Note: the PDK is modified. The flow below ran on IHP SG13G2 with a modified .lib file, in which the cells' delays, pin capacitances and power were randomly rescaled. The results are therefore not those of the original IHP SG13G2. The other PDK files (.lef, .gds, wire RC) are unchanged.

===== config.mk =====
export PLATFORM = ihp-sg13g2
export DESIGN_NAME = seq_det_param_flat
export DESIGN_NICKNAME = d
export VERILOG_FILES = /design/src/rtl/seq_det_param_if.sv /design/src/rtl/seq_det_param.sv /design/src/flat_wrapper.sv
export SDC_FILE = /design/constraint.sdc
export NUM_CORES = 1
export LEC_CHECK = 0
export BUFFER_PORTS_ARGS = -buffer_cell sg13g2_buf_4
export CAP_MARGIN = 15
export CORE_MARGIN = 18
export CORE_UTILIZATION = 25
export DETAILED_ROUTE_END_ITERATION = 12
export LIB_FILES = /design/modified/sg13g2_stdcell_typ_1p20V_25C.lib
export PLACE_DENSITY = 0.46
export SYNTH_ARGS = -nofsm -noshare
export SYNTH_HDL_FRONTEND = slang
export SYNTH_SLANG_ARGS = --single-unit

===== constraint.sdc =====
create_clock -name clk -period 1.24 [get_ports clk]
set_input_delay 0.248 -clock clk [delete_from_list [all_inputs] [get_ports clk]]
set_output_delay 0.248 -clock clk [all_outputs]
set_load 0.02 [all_outputs]

===== src/rtl/seq_det_param_if.sv =====
// Bit-stream, pattern-control and match signals of the serial sequence detector.
// The master drives the stream and the pattern; the slave (detector) returns the match results.
interface seq_det_param_if #(
  parameter int unsigned PAT_W = 4,
  parameter int unsigned CNT_W = 8
);
  logic             en;
  logic             x;
  logic             load;
  logic [PAT_W-1:0] pat_in;
  logic             overlap;
  logic             out;
  logic [CNT_W-1:0] match_cnt;

  modport master (
    output en, x, load, pat_in, overlap,
    input  out, match_cnt
  );

  modport slave (
    input  en, x, load, pat_in, overlap,
    output out, match_cnt
  );
endinterface


===== src/rtl/seq_det_param.sv =====
// Parametrised serial sequence detector with a run-time reloadable pattern and a registered
// one-cycle match pulse. The saturating match counter is built only when SEQDET_CNT_EN is defined.
module seq_det_param #(
  parameter int unsigned      PAT_W   = 4,
  parameter logic [PAT_W-1:0] PAT_RST = 'b1011,
  parameter int unsigned      CNT_W   = 8
) (
  input logic           clk,
  input logic           rst,
  seq_det_param_if.slave bus
);

  localparam int unsigned FillW = $clog2(PAT_W);
  localparam logic [FillW-1:0] FillLast = FillW'(PAT_W - 2);

  typedef enum logic {StFill, StRun} state_e;

  state_e           state_q;
  logic [PAT_W-2:0] hist_q;
  logic [FillW-1:0] fill_q;
  logic [PAT_W-1:0] pat_q;
  logic             out_q;

  logic [PAT_W-1:0] shifted;
  logic             match;

  always_comb begin
    shifted = {hist_q, bus.x};
    match   = (state_q == StRun) && bus.en && (shifted == pat_q);
  end

  // load outranks en; the bit presented on a load edge is dropped.
  always_ff @(posedge clk or posedge rst) begin
    if (rst) begin
      state_q <= StFill;
      hist_q  <= '0;
      fill_q  <= '0;
      pat_q   <= PAT_RST;
      out_q   <= 1'b0;
    end else if (bus.load) begin
      state_q <= StFill;
      hist_q  <= '0;
      fill_q  <= '0;
      pat_q   <= bus.pat_in;
      out_q   <= 1'b0;
    end else if (bus.en) begin
      out_q <= match;
      unique case (state_q)
        StFill: begin
          hist_q <= shifted[PAT_W-2:0];
          fill_q <= fill_q + FillW'(1);
          if (fill_q == FillLast) state_q <= StRun;
        end
        StRun: begin
          if (match && !bus.overlap) begin
            hist_q  <= '0;
            fill_q  <= '0;
            state_q <= StFill;
          end else begin
            hist_q <= shifted[PAT_W-2:0];
          end
        end
      endcase
    end else begin
      out_q <= 1'b0;
    end
  end

  assign bus.out = out_q;

`ifdef SEQDET_CNT_EN
  logic [CNT_W-1:0] cnt_q;

  always_ff @(posedge clk or posedge rst) begin
    if (rst) begin
      cnt_q <= '0;
    end else if (bus.load) begin
      cnt_q <= '0;
    end else if (match && (cnt_q != {CNT_W{1'b1}})) begin
      cnt_q <= cnt_q + CNT_W'(1);
    end
  end

  assign bus.match_cnt = cnt_q;
`else
  assign bus.match_cnt = {CNT_W{1'b0}};
`endif

endmodule


===== src/flat_wrapper.sv =====
// flat-port wrapper written by rule: the top's interface ports become plain ports
module seq_det_param_flat 
#(
  parameter int unsigned      PAT_W   = 4,
  parameter logic [PAT_W-1:0] PAT_RST = 'b1011,
  parameter int unsigned      CNT_W   = 8
)
  (clk, rst, bus_en, bus_x, bus_load, bus_pat_in, bus_overlap, bus_out, bus_match_cnt);
  seq_det_param_if #(.PAT_W(PAT_W), .CNT_W(CNT_W)) bus_i ();
  input logic clk;
  input logic rst;
  input wire logic [$bits(bus_i.en)-1:0] bus_en;
  input wire logic [$bits(bus_i.x)-1:0] bus_x;
  input wire logic [$bits(bus_i.load)-1:0] bus_load;
  input wire logic [$bits(bus_i.pat_in)-1:0] bus_pat_in;
  input wire logic [$bits(bus_i.overlap)-1:0] bus_overlap;
  output wire logic [$bits(bus_i.out)-1:0] bus_out;
  output wire logic [$bits(bus_i.match_cnt)-1:0] bus_match_cnt;
  assign bus_i.en = bus_en;
  assign bus_i.x = bus_x;
  assign bus_i.load = bus_load;
  assign bus_i.pat_in = bus_pat_in;
  assign bus_i.overlap = bus_overlap;
  assign bus_out = bus_i.out;
  assign bus_match_cnt = bus_i.match_cnt;
  seq_det_param #(.PAT_W(PAT_W), .PAT_RST(PAT_RST), .CNT_W(CNT_W)) u_core (.clk(clk), .rst(rst), .bus(bus_i));
endmodule

===== ihp-sg13g2_excerpts/config.mk =====
# From ihp-sg13g2/config.mk (excerpt)
# The design's config.mk overrides what is set with ?=.
export DONT_USE_CELLS += \
sg13g2_lgcp_1 \
sg13g2_sighold \
sg13g2_slgcp_1 \
sg13g2_dfrbp_2
export MIN_ROUTING_LAYER    ?= Metal2
export MAX_ROUTING_LAYER    ?= Metal5

===== ihp-sg13g2_excerpts/tech.lef =====
# From ihp-sg13g2/lef/sg13g2_tech.lef (excerpt)
LAYER Metal2
  TYPE ROUTING ;
  DIRECTION VERTICAL ;
  PITCH 0.48 ;
  WIDTH 0.20 ;
END Metal2
LAYER Metal3
  TYPE ROUTING ;
  DIRECTION HORIZONTAL ;
  PITCH 0.42 ;
  WIDTH 0.20 ;
END Metal3
LAYER Metal4
  TYPE ROUTING ;
  DIRECTION VERTICAL ;
  PITCH 0.48 ;
  WIDTH 0.20 ;
END Metal4
LAYER Metal5
  TYPE ROUTING ;
  DIRECTION HORIZONTAL ;
  PITCH 0.42 ;
  WIDTH 0.20 ;
END Metal5
# From ihp-sg13g2/lef/sg13g2_stdcell.lef (excerpt)
SITE CoreSite
  CLASS CORE ;
  SIZE 0.48 BY 3.78 ;
END CoreSite

===== ihp-sg13g2_excerpts/setRC.tcl =====
# From ihp-sg13g2/setRC.tcl (excerpt)
# kohm/um and pF/um, for estimates until the routed wires are extracted.
set_layer_rc -layer Metal2 -resistance 2.53519E-03 -capacitance 1.69121E-04
set_layer_rc -layer Metal3 -resistance 1.54329E-03 -capacitance 1.82832E-04
set_layer_rc -layer Metal4 -resistance 6.31424E-04 -capacitance 1.66454E-04
set_layer_rc -layer Metal5 -resistance 6.84051E-04 -capacitance 8.57431E-05
set_wire_rc -signal -resistance 2.07259E-03 -capacitance 1.73072E-04
set_wire_rc -clock -resistance 2.48603E-03 -capacitance 1.44812E-04

===== ihp-sg13g2_excerpts/modified/cells.lib =====
/* Modified .lib (not the original IHP SG13G2 values) */
/* Excerpt of the modified library that the flow read. It holds, for a selection of cell families,
   the type with the most instances after synthesis (run 1). Some cells of the worst setup path
   after synthesis (run 1) are included. Delay tables are given for some arcs of that path, cut to
   the rows and columns near its slews and loads. Of an arc's conditions, only those that set its
   delay on the path are kept. The other tables are samples, cut to their first index points. Other
   cells, attributes and tables are omitted. */
/* /design/modified/sg13g2_stdcell_typ_1p20V_25C.lib (modified) */
library (sg13g2_stdcell_typ_1p20V_25C) {
  delay_model : table_lookup;
  capacitive_load_unit (1,pf);
  leakage_power_unit : "1pW";
  time_unit : "1ns";
  voltage_unit : "1V";
  nom_voltage : 1.2;
  power_lut_template (POWER_7x7ds1) {
    variable_1 : input_transition_time;
    variable_2 : total_output_net_capacitance;
  }
  lu_table_template (TIMING_DELAY_7x7ds1) {
    variable_1 : input_net_transition;
    variable_2 : total_output_net_capacitance;
  }
  power_lut_template (passive_POWER_7x1ds1) {
    variable_1 : input_transition_time;
  }
  cell (sg13g2_a21o_1) {
    area : 12.7008;
    pin (X) {
      direction : "output";
      function : "((A1*A2)+B1)";
      timing () {
        related_pin : "A2";
        timing_sense : positive_unate;
        timing_type : combinational;
        when : "!B1";
        cell_rise (TIMING_DELAY_7x7ds1) {
          index_1 ("0.0186, 0.0966, 0.174, 0.3294");
          index_2 ("0.001, 0.0234, 0.039");
          values ( \
            "0.0669058, 0.12267, 0.157355", \
            "0.0931497, 0.149248, 0.183931", \
            "0.112315, 0.169279, 0.204019", \
            "0.141228, 0.199748, 0.234484" \
          );
        }
      }
    }
    pin (A1) {
      direction : "input";
      capacitance : 0.00266323;
    }
    pin (A2) {
      direction : "input";
      capacitance : 0.00275119;
    }
    pin (B1) {
      direction : "input";
      capacitance : 0.002579;
    }
  }
  cell (sg13g2_a21oi_1) {
    area : 9.072;
    cell_leakage_power : 98.4502;
    pin (Y) {
      direction : "output";
      function : "!((A1*A2)+B1)";
    }
    pin (A1) {
      direction : "input";
      capacitance : 0.00295364;
    }
    pin (A2) {
      direction : "input";
      capacitance : 0.0029885;
    }
    pin (B1) {
      direction : "input";
      capacitance : 0.00282072;
    }
  }
  cell (sg13g2_a21oi_2) {
    area : 14.5152;
    pin (Y) {
      direction : "output";
      function : "!((A1*A2)+B1)";
      timing () {
        related_pin : "A2";
        timing_sense : negative_unate;
        timing_type : combinational;
        cell_fall (TIMING_DELAY_7x7ds1) {
          index_1 ("0.0186, 0.0966");
          index_2 ("0.001, 0.0468, 0.078");
          values ( \
            "0.0321728, 0.108961, 0.159631", \
            "0.0542734, 0.138496, 0.189569" \
          );
        }
      }
    }
    pin (A1) {
      direction : "input";
      capacitance : 0.00569678;
    }
    pin (A2) {
      direction : "input";
      capacitance : 0.00595867;
    }
    pin (B1) {
      direction : "input";
      capacitance : 0.00552731;
    }
  }
  cell (sg13g2_and2_1) {
    area : 9.072;
    cell_leakage_power : 169.26;
    pin (X) {
      direction : "output";
      function : "(A*B)";
      timing () {
        related_pin : "A";
        timing_sense : positive_unate;
        timing_type : combinational;
        cell_rise (TIMING_DELAY_7x7ds1) {
          index_1 ("0.0186, 0.0966");
          index_2 ("0.001, 0.0234, 0.039");
          values ( \
            "0.0417674, 0.0851017, 0.112635", \
            "0.0620469, 0.105994, 0.133479" \
          );
        }
      }
    }
    pin (A) {
      direction : "input";
      capacitance : 0.00203405;
    }
    pin (B) {
      direction : "input";
      capacitance : 0.0020289;
    }
  }
  cell (sg13g2_buf_1) {
    area : 7.2576;
    cell_leakage_power : 81.6346;
    pin (X) {
      direction : "output";
      function : "A";
      internal_power () {
        related_pin : "A";
        rise_power (POWER_7x7ds1) {
          index_1 ("0.0186, 0.0966, 0.174");
          index_2 ("0.001, 0.0234, 0.039");
          values ( \
            "0.00474297, 0.00508327, 0.00507453", \
            "0.00451773, 0.00479666, 0.00486041", \
            "0.00454926, 0.00475388, 0.00476104" \
          );
        }
      }
    }
    pin (A) {
      direction : "input";
      capacitance : 0.00162964;
    }
  }
  cell (sg13g2_buf_4) {
    area : 14.5152;
    pin (X) {
      direction : "output";
      function : "A";
      timing () {
        related_pin : "A";
        timing_sense : positive_unate;
        timing_type : combinational;
        cell_rise (TIMING_DELAY_7x7ds1) {
          index_1 ("0.0186, 0.0966");
          index_2 ("0.001, 0.0936, 0.156");
          values ( \
            "0.0524384, 0.108389, 0.140966", \
            "0.0832959, 0.140122, 0.172529" \
          );
        }
      }
    }
    pin (A) {
      direction : "input";
      capacitance : 0.00266555;
    }
  }
  cell (sg13g2_dfrbpq_1) {
    area : 48.9888;
    cell_leakage_power : 387.992;
    pin (Q) {
      direction : "output";
      function : "IQ";
      timing () {
        related_pin : "CLK";
        timing_sense : non_unate;
        timing_type : rising_edge;
        cell_rise (TIMING_DELAY_7x7ds1) {
          index_1 ("0.0186, 0.0966");
          index_2 ("0.001, 0.0234");
          values ( \
            "0.126613, 0.17946", \
            "0.157045, 0.210359" \
          );
        }
      }
    }
    pin (CLK) {
      direction : "input";
      capacitance : 0.00243732;
      internal_power () {
        rise_power (passive_POWER_7x1ds1) {
          index_1 ("0.0186, 0.0966, 0.174");
          values ( \
            "0.0079537, 0.00767556, 0.00769457" \
          );
        }
      }
    }
    pin (D) {
      direction : "input";
      capacitance : 0.00124927;
    }
    pin (RESET_B) {
      direction : "input";
      capacitance : 0.00447626;
    }
    ff (IQ,IQN) {
      clear : "RESET_B'";
      clocked_on : "CLK";
      next_state : "D";
    }
  }
  cell (sg13g2_inv_1) {
    area : 5.4432;
    cell_leakage_power : 97.655;
    pin (Y) {
      direction : "output";
      function : "!(A)";
      timing () {
        related_pin : "A";
        timing_sense : negative_unate;
        timing_type : combinational;
        cell_rise (TIMING_DELAY_7x7ds1) {
          index_1 ("0.0186, 0.0966");
          index_2 ("0.001, 0.0234");
          values ( \
            "0.0133671, 0.055183", \
            "0.0258917, 0.0827964" \
          );
        }
      }
    }
    pin (A) {
      direction : "input";
      capacitance : 0.00240866;
    }
  }
  cell (sg13g2_mux2_1) {
    area : 18.144;
    cell_leakage_power : 275.9;
    pin (X) {
      direction : "output";
      function : "(!S*A0)+(S*A1)";
      timing () {
        related_pin : "A0";
        timing_sense : positive_unate;
        timing_type : combinational;
        cell_rise (TIMING_DELAY_7x7ds1) {
          index_1 ("0.0186, 0.0966");
          index_2 ("0.001, 0.0234, 0.039");
          values ( \
            "0.087094, 0.164946, 0.213881", \
            "0.126244, 0.204463, 0.253504" \
          );
        }
      }
      internal_power () {
        related_pin : "S";
        rise_power (POWER_7x7ds1) {
          index_1 ("0.0186, 0.0966, 0.174");
          index_2 ("0.001, 0.0234, 0.039");
          values ( \
            "0.0107106, 0.0111597, 0.0111921", \
            "0.0106028, 0.0110291, 0.0110981", \
            "0.010566, 0.0109088, 0.0109815" \
          );
        }
      }
    }
    pin (A0) {
      direction : "input";
      capacitance : 0.00289177;
    }
    pin (A1) {
      direction : "input";
      capacitance : 0.00299999;
    }
    pin (S) {
      direction : "input";
      capacitance : 0.00525232;
    }
  }
  cell (sg13g2_nand2_1) {
    area : 7.2576;
    cell_leakage_power : 95.8698;
    pin (Y) {
      direction : "output";
      function : "!(A*B)";
      timing () {
        related_pin : "B";
        timing_sense : negative_unate;
        timing_type : combinational;
        cell_fall (TIMING_DELAY_7x7ds1) {
          index_1 ("0.0186, 0.0966");
          index_2 ("0.001, 0.0234, 0.039");
          values ( \
            "0.0312042, 0.114076, 0.170755", \
            "0.053128, 0.146903, 0.20428" \
          );
        }
      }
    }
    pin (A) {
      direction : "input";
      capacitance : 0.00213559;
    }
    pin (B) {
      direction : "input";
      capacitance : 0.00220381;
    }
  }
  cell (sg13g2_nor2_1) {
    area : 7.2576;
    cell_leakage_power : 92.0451;
    pin (Y) {
      direction : "output";
      function : "!(A+B)";
    }
    pin (A) {
      direction : "input";
      capacitance : 0.00282783;
    }
    pin (B) {
      direction : "input";
      capacitance : 0.00271473;
    }
  }
  cell (sg13g2_nor3_2) {
    area : 16.3296;
    pin (Y) {
      direction : "output";
      function : "!(A+B+C)";
      timing () {
        related_pin : "C";
        timing_sense : negative_unate;
        timing_type : combinational;
        cell_rise (TIMING_DELAY_7x7ds1) {
          index_1 ("0.0186, 0.0966, 0.174");
          index_2 ("0.001, 0.0468, 0.078");
          values ( \
            "0.0402792, 0.220568, 0.33996", \
            "0.0604888, 0.24607, 0.366086", \
            "0.0728983, 0.2727, 0.392667" \
          );
        }
      }
    }
    pin (A) {
      direction : "input";
      capacitance : 0.00535651;
    }
    pin (B) {
      direction : "input";
      capacitance : 0.00534917;
    }
    pin (C) {
      direction : "input";
      capacitance : 0.00518182;
    }
  }
  cell (sg13g2_o21ai_1) {
    area : 9.072;
    cell_leakage_power : 117.775;
    pin (Y) {
      direction : "output";
      function : "!((A1+A2)*B1)";
      timing () {
        related_pin : "A1";
        timing_sense : negative_unate;
        timing_type : combinational;
        cell_rise (TIMING_DELAY_7x7ds1) {
          index_1 ("0.0186, 0.0966, 0.174");
          index_2 ("0.001, 0.0234");
          values ( \
            "0.062831, 0.210209", \
            "0.0896274, 0.24067", \
            "0.107051, 0.266739" \
          );
        }
      }
    }
    pin (A1) {
      direction : "input";
      capacitance : 0.00259609;
    }
    pin (A2) {
      direction : "input";
      capacitance : 0.00257226;
    }
    pin (B1) {
      direction : "input";
      capacitance : 0.00247142;
    }
  }
  cell (sg13g2_tielo) {
    area : 7.2576;
    cell_leakage_power : 47.4354;
    pin (L_LO) {
      direction : "output";
      function : "0";
    }
  }
  cell (sg13g2_xnor2_1) {
    area : 14.5152;
    cell_leakage_power : 270.726;
    pin (Y) {
      direction : "output";
      function : "!(A^B)";
      timing () {
        related_pin : "A";
        timing_sense : non_unate;
        timing_type : combinational;
        cell_rise (TIMING_DELAY_7x7ds1) {
          index_1 ("0.0186, 0.0966");
          index_2 ("0.001, 0.0234, 0.039");
          values ( \
            "0.0571159, 0.195736, 0.290164", \
            "0.0860347, 0.229512, 0.324323" \
          );
        }
      }
    }
    pin (A) {
      direction : "input";
      capacitance : 0.00517205;
    }
    pin (B) {
      direction : "input";
      capacitance : 0.00468125;
    }
  }
}

(results with the modified .lib)
# [After elaboration in Yosys (flattened, before gate mapping)]
# Index checks and enable logic that the tools add are counted.
[totals] register_bits=11 out_inout_bits=9
[classes] add_sub_neg=1 n_eq_ne=3 mux=15 bitwise=1 n_reduce_logical=6
[op_table] cell="2-to-1 mux 3 bit" n=3
[op_table] cell="2-to-1 mux 1 bit" n=6
[op_table] cell="2-to-1 mux 2 bit" n=3
[op_table] cell="case mux 3 bit (2 select lines)" n=1
[op_table] cell="equality test 4 bit" n=1
[op_table] cell="case mux 2 bit (2 select lines)" n=1
[op_table] cell="logical AND 1 bit" n=3
[op_table] cell="inequality test 3 bit (second input constant)" n=1
[op_table] cell="adder 2 x 1 -> 2 bit (second input constant)" n=1
[op_table] cell="equality test 2 bit (second input constant)" n=1
[op_table] cell="case mux 1 bit (2 select lines)" n=1
[op_table] cell="AND reduction 2 bit" n=1
[op_table] cell="nonzero test 2 bit" n=1
[op_table] cell="logical NOT 1 bit" n=1
[op_table] cell="inverter 1 bit" n=1

# [Longest topological paths before layout]
# Gate-level depths: netlist (run 1).
[logic_depth] ltp_word=7 depth_mapped=5 ltp_nobuf=4

# [Worst setup path after synthesis (run 1)]
# No wires, ideal clock.
[synth_path] path_type="input -> register" from="input port bus_en" to="register u_core.fill_q[1]" arrival_time_ns=0.602 required_time_ns=1.143 path_slack_ns=0.541 stages=5 path_buffers=1 path_cell_list="buf_4 nand2_1 nor3_2 a21o_1 a21oi_2"
[synth_via] elab_chain_len=5
[synth_rtl] element="start, declared" line="flat_wrapper.sv:12" source="input wire logic [$bits(bus_i.en)-1:0] bus_en;"
[synth_rtl] element="logical AND 1 bit (2 in series)" line="seq_det_param.sv:29" source="match = (state_q == StRun) && bus.en && (shifted == pat_q);"
[synth_rtl] element="logical AND 1 bit" line="seq_det_param.sv:55" source="if (match && !bus.overlap) begin"
[synth_rtl] element="inequality test 3 bit (no line)"
[synth_rtl] element="AND reduction 2 bit (no line) *"
[synth_rtl] element="end signal, assigned" line="seq_det_param.sv:51" source="fill_q <= fill_q + FillW'(1);"
[synth_rtl] element="end, declared" line="seq_det_param.sv:20" source="logic [FillW-1:0] fill_q;"
# Every way passes the cells marked *; elsewhere a longest branch is shown, timed or not.
# A chain may end at the register's enable or synchronous reset.

# [Worst setup path after layout (run 1)]
[layout_path] from="register u_core.hist_q[1]" to="register u_core.state_q"
[layout_via] elab_chain_len=7
[layout_rtl] element="start, declared" line="seq_det_param.sv:19" source="logic [PAT_W-2:0] hist_q;"
[layout_rtl] element="start signal, assigned" line="seq_det_param.sv:50" source="hist_q <= shifted[PAT_W-2:0];"
[layout_rtl] element="start signal, assigned" line="seq_det_param.sv:60" source="hist_q <= shifted[PAT_W-2:0];"
[layout_rtl] element="equality test 4 bit" line="seq_det_param.sv:29"
[layout_rtl] element="logical AND 1 bit" line="seq_det_param.sv:29"
[layout_rtl] element="logical AND 1 bit" line="seq_det_param.sv:55"
[layout_rtl] element="2-to-1 mux 1 bit" line="seq_det_param.sv:55"
[layout_rtl] element="case mux 1 bit (2 select lines)" line="seq_det_param.sv:48" source="unique case (state_q)"
[layout_rtl] element="2-to-1 mux 1 bit" line="seq_det_param.sv:46" source="end else if (bus.en) begin"
[layout_rtl] element="2-to-1 mux 1 bit" line="seq_det_param.sv:40" source="end else if (bus.load) begin"
[layout_rtl] element="end signal, assigned" line="seq_det_param.sv:41" source="state_q <= StFill;"
[layout_rtl] element="end signal, assigned" line="seq_det_param.sv:52" source="if (fill_q == FillLast) state_q <= StRun;"
[layout_rtl] element="end signal, assigned" line="seq_det_param.sv:58" source="state_q <= StFill;"
[layout_rtl] element="end, declared" line="seq_det_param.sv:18" source="state_e state_q;"
# Every way passes these cells. The select of a mux whose other input is x is not followed.

# [Use of the excerpt's cells after synthesis (run 1)]
[synth_cells_by_type] cell_type="dfrbpq_1" n=11 area_um2=538.9
[synth_cells_by_type] cell_type="buf_1" n=8 area_um2=58.1
[synth_cells_by_type] cell_type="nor2_1" n=5 area_um2=36.3
[synth_cells_by_type] cell_type="a21oi_1" n=4 area_um2=36.3
[synth_cells_by_type] cell_type="mux2_1" n=3 area_um2=54.4
[synth_cells_by_type] cell_type="a21oi_2" n=3 area_um2=43.5
[synth_cells_by_type] cell_type="xnor2_1" n=3 area_um2=43.5
[synth_cells_by_type] cell_type="and2_1" n=3 area_um2=27.2
[synth_cells_by_type] cell_type="nand2_1" n=3 area_um2=21.8
[synth_cells_by_type] cell_type="nor3_2" n=2 area_um2=32.7
[synth_cells_by_type] cell_type="buf_4" n=2 area_um2=29.0
[synth_cells_by_type] cell_type="a21o_1" n=2 area_um2=25.4
[synth_cells_by_type] cell_type="o21ai_1" n=1 area_um2=9.1
[synth_cells_by_type] cell_type="tielo" n=1 area_um2=7.3
[synth_cells_by_type] cell_type="inv_1" n=1 area_um2=5.4
[synth_cells_by_type] cell_type="other types (5)" n=9 area_um2=99.8
[synth_cells_by_type] cell_type="total" n=61 area_um2=1068.6

# [Worst setup path after synthesis (run 1), arc by arc]
# No wires, ideal clock.
[synth_launch] path_type="input -> register" input_arrival_ns=0.2480
[synth_path_arcs] cell_type="buf_4" arc="A to X" edge_in_out="rise to rise" input_transition_ns=0.0000 fanout=7 load_pF=0.0250 cell_delay_ns=0.0595 out_arrival_ns=0.3075
[synth_path_arcs] cell_type="nand2_1" arc="B to Y" edge_in_out="rise to fall" input_transition_ns=0.0305 fanout=2 load_pF=0.0077 cell_delay_ns=0.0597 out_arrival_ns=0.3673
[synth_path_arcs] cell_type="nor3_2" arc="C to Y" edge_in_out="fall to rise" input_transition_ns=0.0536 fanout=3 load_pF=0.0116 cell_delay_ns=0.0918 out_arrival_ns=0.4590
[synth_path_arcs] cell_type="a21o_1" arc="A2 to X" edge_in_out="rise to rise" input_transition_ns=0.0979 fanout=1 load_pF=0.0060 cell_delay_ns=0.1061 out_arrival_ns=0.5651
[synth_path_arcs] cell_type="a21oi_2" arc="A2 to Y" edge_in_out="rise to fall" input_transition_ns=0.0329 fanout=1 load_pF=0.0013 cell_delay_ns=0.0367 out_arrival_ns=0.6018
[synth_capture] arrival_time_ns=0.6018 required_time_ns=1.1427 path_slack_ns=0.5409

(results with the modified .lib)
==> results of run 1 <==
==> final cells by class <==
type / instances / share of cell area
Sequential cell: 11 / 0.440
Multi-Input combinational cell: 38 / 0.351
Timing Repair Buffer: 12 / 0.130
Tie cell: 8 / 0.0474
Clock buffer: 3 / 0.0222
Clock inverter: 1 / 0.00444
Inverter: 1 / 0.00444
==> worst max path at each step <==
stage	end	slack [ps]	cells after the start	from
after floorplan	u_core.fill_q[1]$_DFFE_PP0P_	540	5	bus_en
after global placement	u_core.state_q$_DFFE_PP0P_	480	5	bus_en
after detailed placement	u_core.state_q$_DFFE_PP0P_	480	5	bus_x
after CTS	u_core.state_q$_DFFE_PP0P_	580	4	u_core.hist_q[1]$_DFFE_PP0P_
after global routing	u_core.state_q$_DFFE_PP0P_	520	4	u_core.pat_q[3]$_DFFE_PP1P_
final	u_core.state_q$_DFFE_PP0P_	580	4	u_core.hist_q[1]$_DFFE_PP0P_
==> power breakdown <==
part / total [mW] / switching, mW / internal [mW]
combinational: 0.0769 / 0.0391 / 0.0378
sequential: 0.369 / 0.00988 / 0.359
clock: 0.108 / 0.0661 / 0.0418
total: 0.554 / 0.115 / 0.438
==> state kept, by name (all words and copies together) (netlist names) <==
| register | flops |
|---|---|
| u_core.pat_q | 4 |
| u_core.hist_q | 3 |
| u_core.fill_q | 2 |
| u_core.bus.out | 1 |
| u_core.state_q | 1 |
==> worst max-delay path, stage by stage, from the launching register on <==
cell and delay [ps]:
dfrbpq_1 160, xor2_1 110, nor3_2 130, a21oi_2 90, nor2b_1 70
==> cell usage in the layout (no fill, tap or decap), types with 2 or more instances in the layout <==
master	count
dfrbpq_1	11
buf_4	10
tielo	8
nor2_1	5
nor2b_1	4
a21oi_1	4
xnor2_1	3
nand2_1	3
a21oi_2	3
mux2_1	3
and2_1	3
buf_2	3
nor3_2	2
a21o_1	2
inv_1	2
nand2b_1	2
buf_1	2
==> Yosys cell counts <==
| cell type | count |
|---|---|
| buf_4 | 2 |
| xnor2_1 | 3 |
| tielo | 1 |
| mux2_1 | 3 |
| o21ai_1 | 1 |
| a22oi_1 | 1 |
| mux2_2 | 1 |
| a21oi_1 | 4 |
| inv_1 | 1 |
| nand2_1 | 3 |
| nor2_1 | 5 |
| and2_1 | 3 |
| dfrbpq_1 | 11 |
| nor3_2 | 2 |
| buf_1 | 8 |
| a21o_1 | 2 |
| xor2_1 | 1 |
| nand2b_1 | 2 |
| nor2b_1 | 4 |
| a21oi_2 | 3 |
==> kinds of logic after synthesis <==
group / Yosys count / share of synthesized area
other: 1 / 0.00679
AOI/OAI and AO/OA: 11 / 0.117
DFF: 11 / 0.504
xor gates and xnor gates: 4 / 0.0543
and+or+nand+nor: 19 / 0.161
buffers and inverters: 11 / 0.0866
muxes: 4 / 0.0696
==> metrics by stage <==
| step | hold WS, ps | cell area (um2) |
|---|---|---|
| 2_1_floorplan | 224 | 1120 |
| 4_1_cts | 232 | 1220 |
| 3_5_place_dp | 244 | 1190 |
| 3_3_place_gp | 241 | 1190 |
| 5_1_grt | 225 | 1220 |
| 6_report | 237 | 1220 |
==> routing by layer <==
layer	track usage	vias up	routed length, um
Metal2	0.0672	178	917
Metal4	0	0	5
Metal5	0	-	0
Metal3	0.0396	2	837
Metal1	-	218	-
==> flow_summary.ini, run 1 <==
[synth]
ys_ff_latch = 11
avgSynthCellArea_um2 = 17.5
synthCells = 61
synth_top_area_cell = dfrbpq_1
syn_area_mm2 = 0.00107
ys_types = 20
synth_area_leaders = dfrbpq_1 (50%), buf_1 (5.4%), mux2_1 (5.1%)
yosys_warnings = 1
synth.top_cell.area_share = 0.504
yosysSeqAreaShare = 0.504

[setup_path]
worstReg2RegEnd = u_core.state_q$_DFFE_PP0P_
cp_max_fo = 4
end_kind = flip-flop
required_ps = 1270
critical_path.startpoint_type = flip-flop
cp_data_arrival_time_ps = 690
ff2ff_path_depth = 4
worstSetupPathType = reg2reg
rrSetupSlack_ps = 580
r2r-start = u_core.hist_q[1]$_DFFE_PP0P_

[detailed_routing]
routedWlPerCell_um = 23.8
dr.pass1.iters = 4
vias = 398
wirelength_mm = 1.76
viasPerCell = 5.38
ant_nets = 0
drc = 0
drt_first_iter_violations = 31

[timing]
layout_min_cycle_time_ps = 657
rsz0062_at_grt = no
layout_setup_ws_ps = 583
fmax_ghz = 1.52
setup_viol = 0
skew_ps = 3.25
worst_pin_slew_ps = 123
final_max_slew_viol_count = 0
finalCritPeriodShare = 0.530
finalSetupTns_ps = 0
drv_fanout = 0
final-hold-violation-count = 0
relSlewSlack = 0.951

[cts]
clk_pin_slew_worst_paths_ps = 50
cts_tree = built
insertion_delay_ps = 110
post-cts-setup-buffers = 0
htreeDepth = 1
holdBufCountCts = 0
clkSinkCount = 11
clockRootBuffer = buf_2
post_cts_resized = 0
cts_buffer_depth = 2
cts_buffers = 3

[global_route]
grt_pass1_wl_mm = 2.76
grt_antenna_before_repair = 0
gr-total-overflow = 0
grt_util_all_layers = 0.0257
grt_max_degree = 8
grt_pass1_vias = 425

[die]
die-area_mm2 = 0.0103
rows = 17
chipHeight_um = 101
core_mm2 = 0.00416
taps = 0
pin_count = 19
die_w_um = 101
start_util = 0.257

[pwr]
total_power_mw = 0.554
powerDensity_mw_per_mm2 = 452
ir_drop_v = 0.00299
p_leak_nw = 156

[finish]
postLayoutCoreUtil = 0.294
nFillCells = 283
drive_gt1_frac = 0.257
area_delta_synth_final_pct = 14.6
final_nets = 85
antennaDiodeCount = 0
layout.area.seq_um2 = 539
multiInputGateArea_um2 = 430
final_cells = 74

[min_path]
whs_endpoint = u_core.pat_q[3]$_DFFE_PP1P_
min-delay-start = bus_pat_in[3]
hold_path.class = in2reg
hold_depth = 2

[place]
place_congestion = 0.492
post-place-ws_ps = 481
placed_cells = 70
io_buffers = 10
dp_hpwl_mm = 1.44

[status]
outcome = finished clean

[flow_run]
max_cap_viol_count = 0
No activity file was read; power rests on OpenSTA's default activity.
==> inputs of run 2 (changes only) <==
Clock period 1.24 ns to 0.8 ns, I/O delays scaled along.
(results with the modified .lib)
==> run 2 against run 1 <==
Compared with the run above: final cell count unchanged; combinational power is 53% higher; utilization unchanged; power increased by 54%; global-route usage about the same; sequential power increased by 55%; clock skew is 1.7 ps lower; sequential share of layout area unchanged; highest routed layer is now Metal3.
==> flow_summary.ini, run 2 (synthesized netlist as in run 1, its figures left out) <==
[die]
pin_count = 19
start_util = 0.257
taps = 0
die_w_um = 101
rows = 17
core_mm2 = 0.00416
chipHeight_um = 101
die-area_mm2 = 0.0103

[min_path]
min-delay-start = bus_pat_in[3]
hold_depth = 2
hold_path.class = in2reg
whs_endpoint = u_core.pat_q[3]$_DFFE_PP1P_

[setup_path]
cp_data_arrival_time_ps = 680
crit_path_cell_trace = xor2_1, nor3_2, a21o_1, a21oi_2
path_buf_inv = 0
required_ps = 820
cpPeakStageDelay_ps = 170
rrSetupSlack_ps = 140
r2r-start = u_core.hist_q[1]$_DFFE_PP0P_
worstSetupPathType = reg2reg
critical_path.startpoint_type = flip-flop
ff2ff_path_depth = 4
crit_family = flip-flops
worstReg2RegEnd = u_core.fill_q[1]$_DFFE_PP0P_
end_kind = flip-flop
cp_max_fo = 4
critPathSlowestCell = dfrbpq_1

[global_route]
grt_pass1_wl_mm = 2.78
gr-total-overflow = 0
grt_max_degree = 9
grt_util_all_layers = 0.0261
grt_antenna_before_repair = 0
grt_pass1_vias = 433

[cts]
post-cts-setup-buffers = 0
htreeDepth = 1
post_cts_resized = 0
clockRootBuffer = buf_2
holdBufCountCts = 0
clk_pin_slew_worst_paths_ps = 40
cts_buffer_depth = 2
cts_tree = built
insertion_delay_ps = 110
clkSinkCount = 11
cts_buffers = 3

[finish]
drive_gt1_frac = 0.257
top_regs = u_core.pat_q x4, u_core.hist_q x3, u_core.fill_q x2
nFillCells = 284
final_nets = 85
design_area_mm2 = 0.00122
top_register = u_core.pat_q
final_cell_mix = dfrbpq_1 (11), buf_4 (10), tielo (8), nor2_1 (5)
antennaDiodeCount = 0
area_delta_synth_final_pct = 14.6
final_common_cell = dfrbpq_1
largest_register_ffs = 4

[detailed_routing]
vias = 383
dr.pass1.iters = 2
viasPerCell = 5.18
wirelength_mm = 1.77
ant_nets = 0
routedWlPerCell_um = 23.9
drt_first_iter_violations = 22
drc = 0

[timing]
setup_viol = 0
drv_fanout = 0
rsz0062_at_grt = no
relSlewSlack = 0.948
layout_min_cycle_time_ps = 661
worst_pin_slew_ps = 129
final-hold-violation-count = 0
final_max_slew_viol_count = 0
finalSetupTns_ps = 0
finalCritPeriodShare = 0.827
skew_ps = 1.54
layout_setup_ws_ps = 139
fmax_ghz = 1.51

[pwr]
ir_drop_v = 0.00324
p_leak_nw = 156
powerDensity_mw_per_mm2 = 697

[status]
outcome = finished clean

[place]
postPlaceCellArea_mm2 = 0.00119
post-place-ws_ps = 128
io_buffers = 10
place_congestion = 0.503
dp_hpwl_mm = 1.46

[flow_run]
max_cap_viol_count = 0
## run 2: how the worst max path moves through the flow
stage	startpoint	endpoint	slack, ps	cells after the start
floorplan	bus_en	u_core.fill_q[1]$_DFFE_PP0P_	190	5
CTS	u_core.hist_q[1]$_DFFE_PP0P_	u_core.fill_q[1]$_DFFE_PP0P_	140	4
finish	u_core.hist_q[1]$_DFFE_PP0P_	u_core.fill_q[1]$_DFFE_PP0P_	140	4
global placement	bus_x	u_core.fill_q[1]$_DFFE_PP0P_	130	5
detailed placement	bus_x	u_core.fill_q[1]$_DFFE_PP0P_	130	5
global route	u_core.pat_q[3]$_DFFE_PP1P_	u_core.fill_q[1]$_DFFE_PP0P_	100	4
## run 2: worst reg2reg max path, delay by kind of cell, from the launching register on
kind | cells | stage delay [ps]
compound gates | 2 | 150
xor+xnor | 1 | 110
flops | 1 | 170
simple gates | 1 | 140
## run 2: through the flow
stage	hold slack (ps)	utilization	power, mW	instances
5_1_grt	145	0.294	0.892	74
3_5_place_dp	243	0.286	0.695	70
6_report	154	0.294	0.854	74
3_3_place_gp	242	0.286	0.696	70
2_1_floorplan	216	-	0.666	68
4_1_cts	151	0.294	0.858	74
## run 2: layout make-up
class / instances / area [um2] / share of cell area
Timing Repair Buffer: 12 / 160 / 0.130
Inverter: 1 / 5.44 / 0.00444
Clock buffer: 3 / 27.2 / 0.0222
Tie cell: 8 / 58.1 / 0.0474
Sequential cell: 11 / 539 / 0.440
Clock inverter: 1 / 5.44 / 0.00444
Multi-Input combinational cell: 38 / 430 / 0.351
## run 2: routing by layer
| layer | wire [um] | GRT usage |
|---|---|---|
| Metal4 | 0 | 0 |
| Metal5 | 0 | 0 |
| Metal2 | 978 | 0.0686 |
| Metal3 | 789 | 0.0399 |
## run 2: report_power, final
part	switching [mW]	internal [mW]	total, mW
registers	0.0159	0.556	0.572
clock network	0.0987	0.0647	0.164
logic	0.0599	0.0586	0.118
total	0.174	0.679	0.854
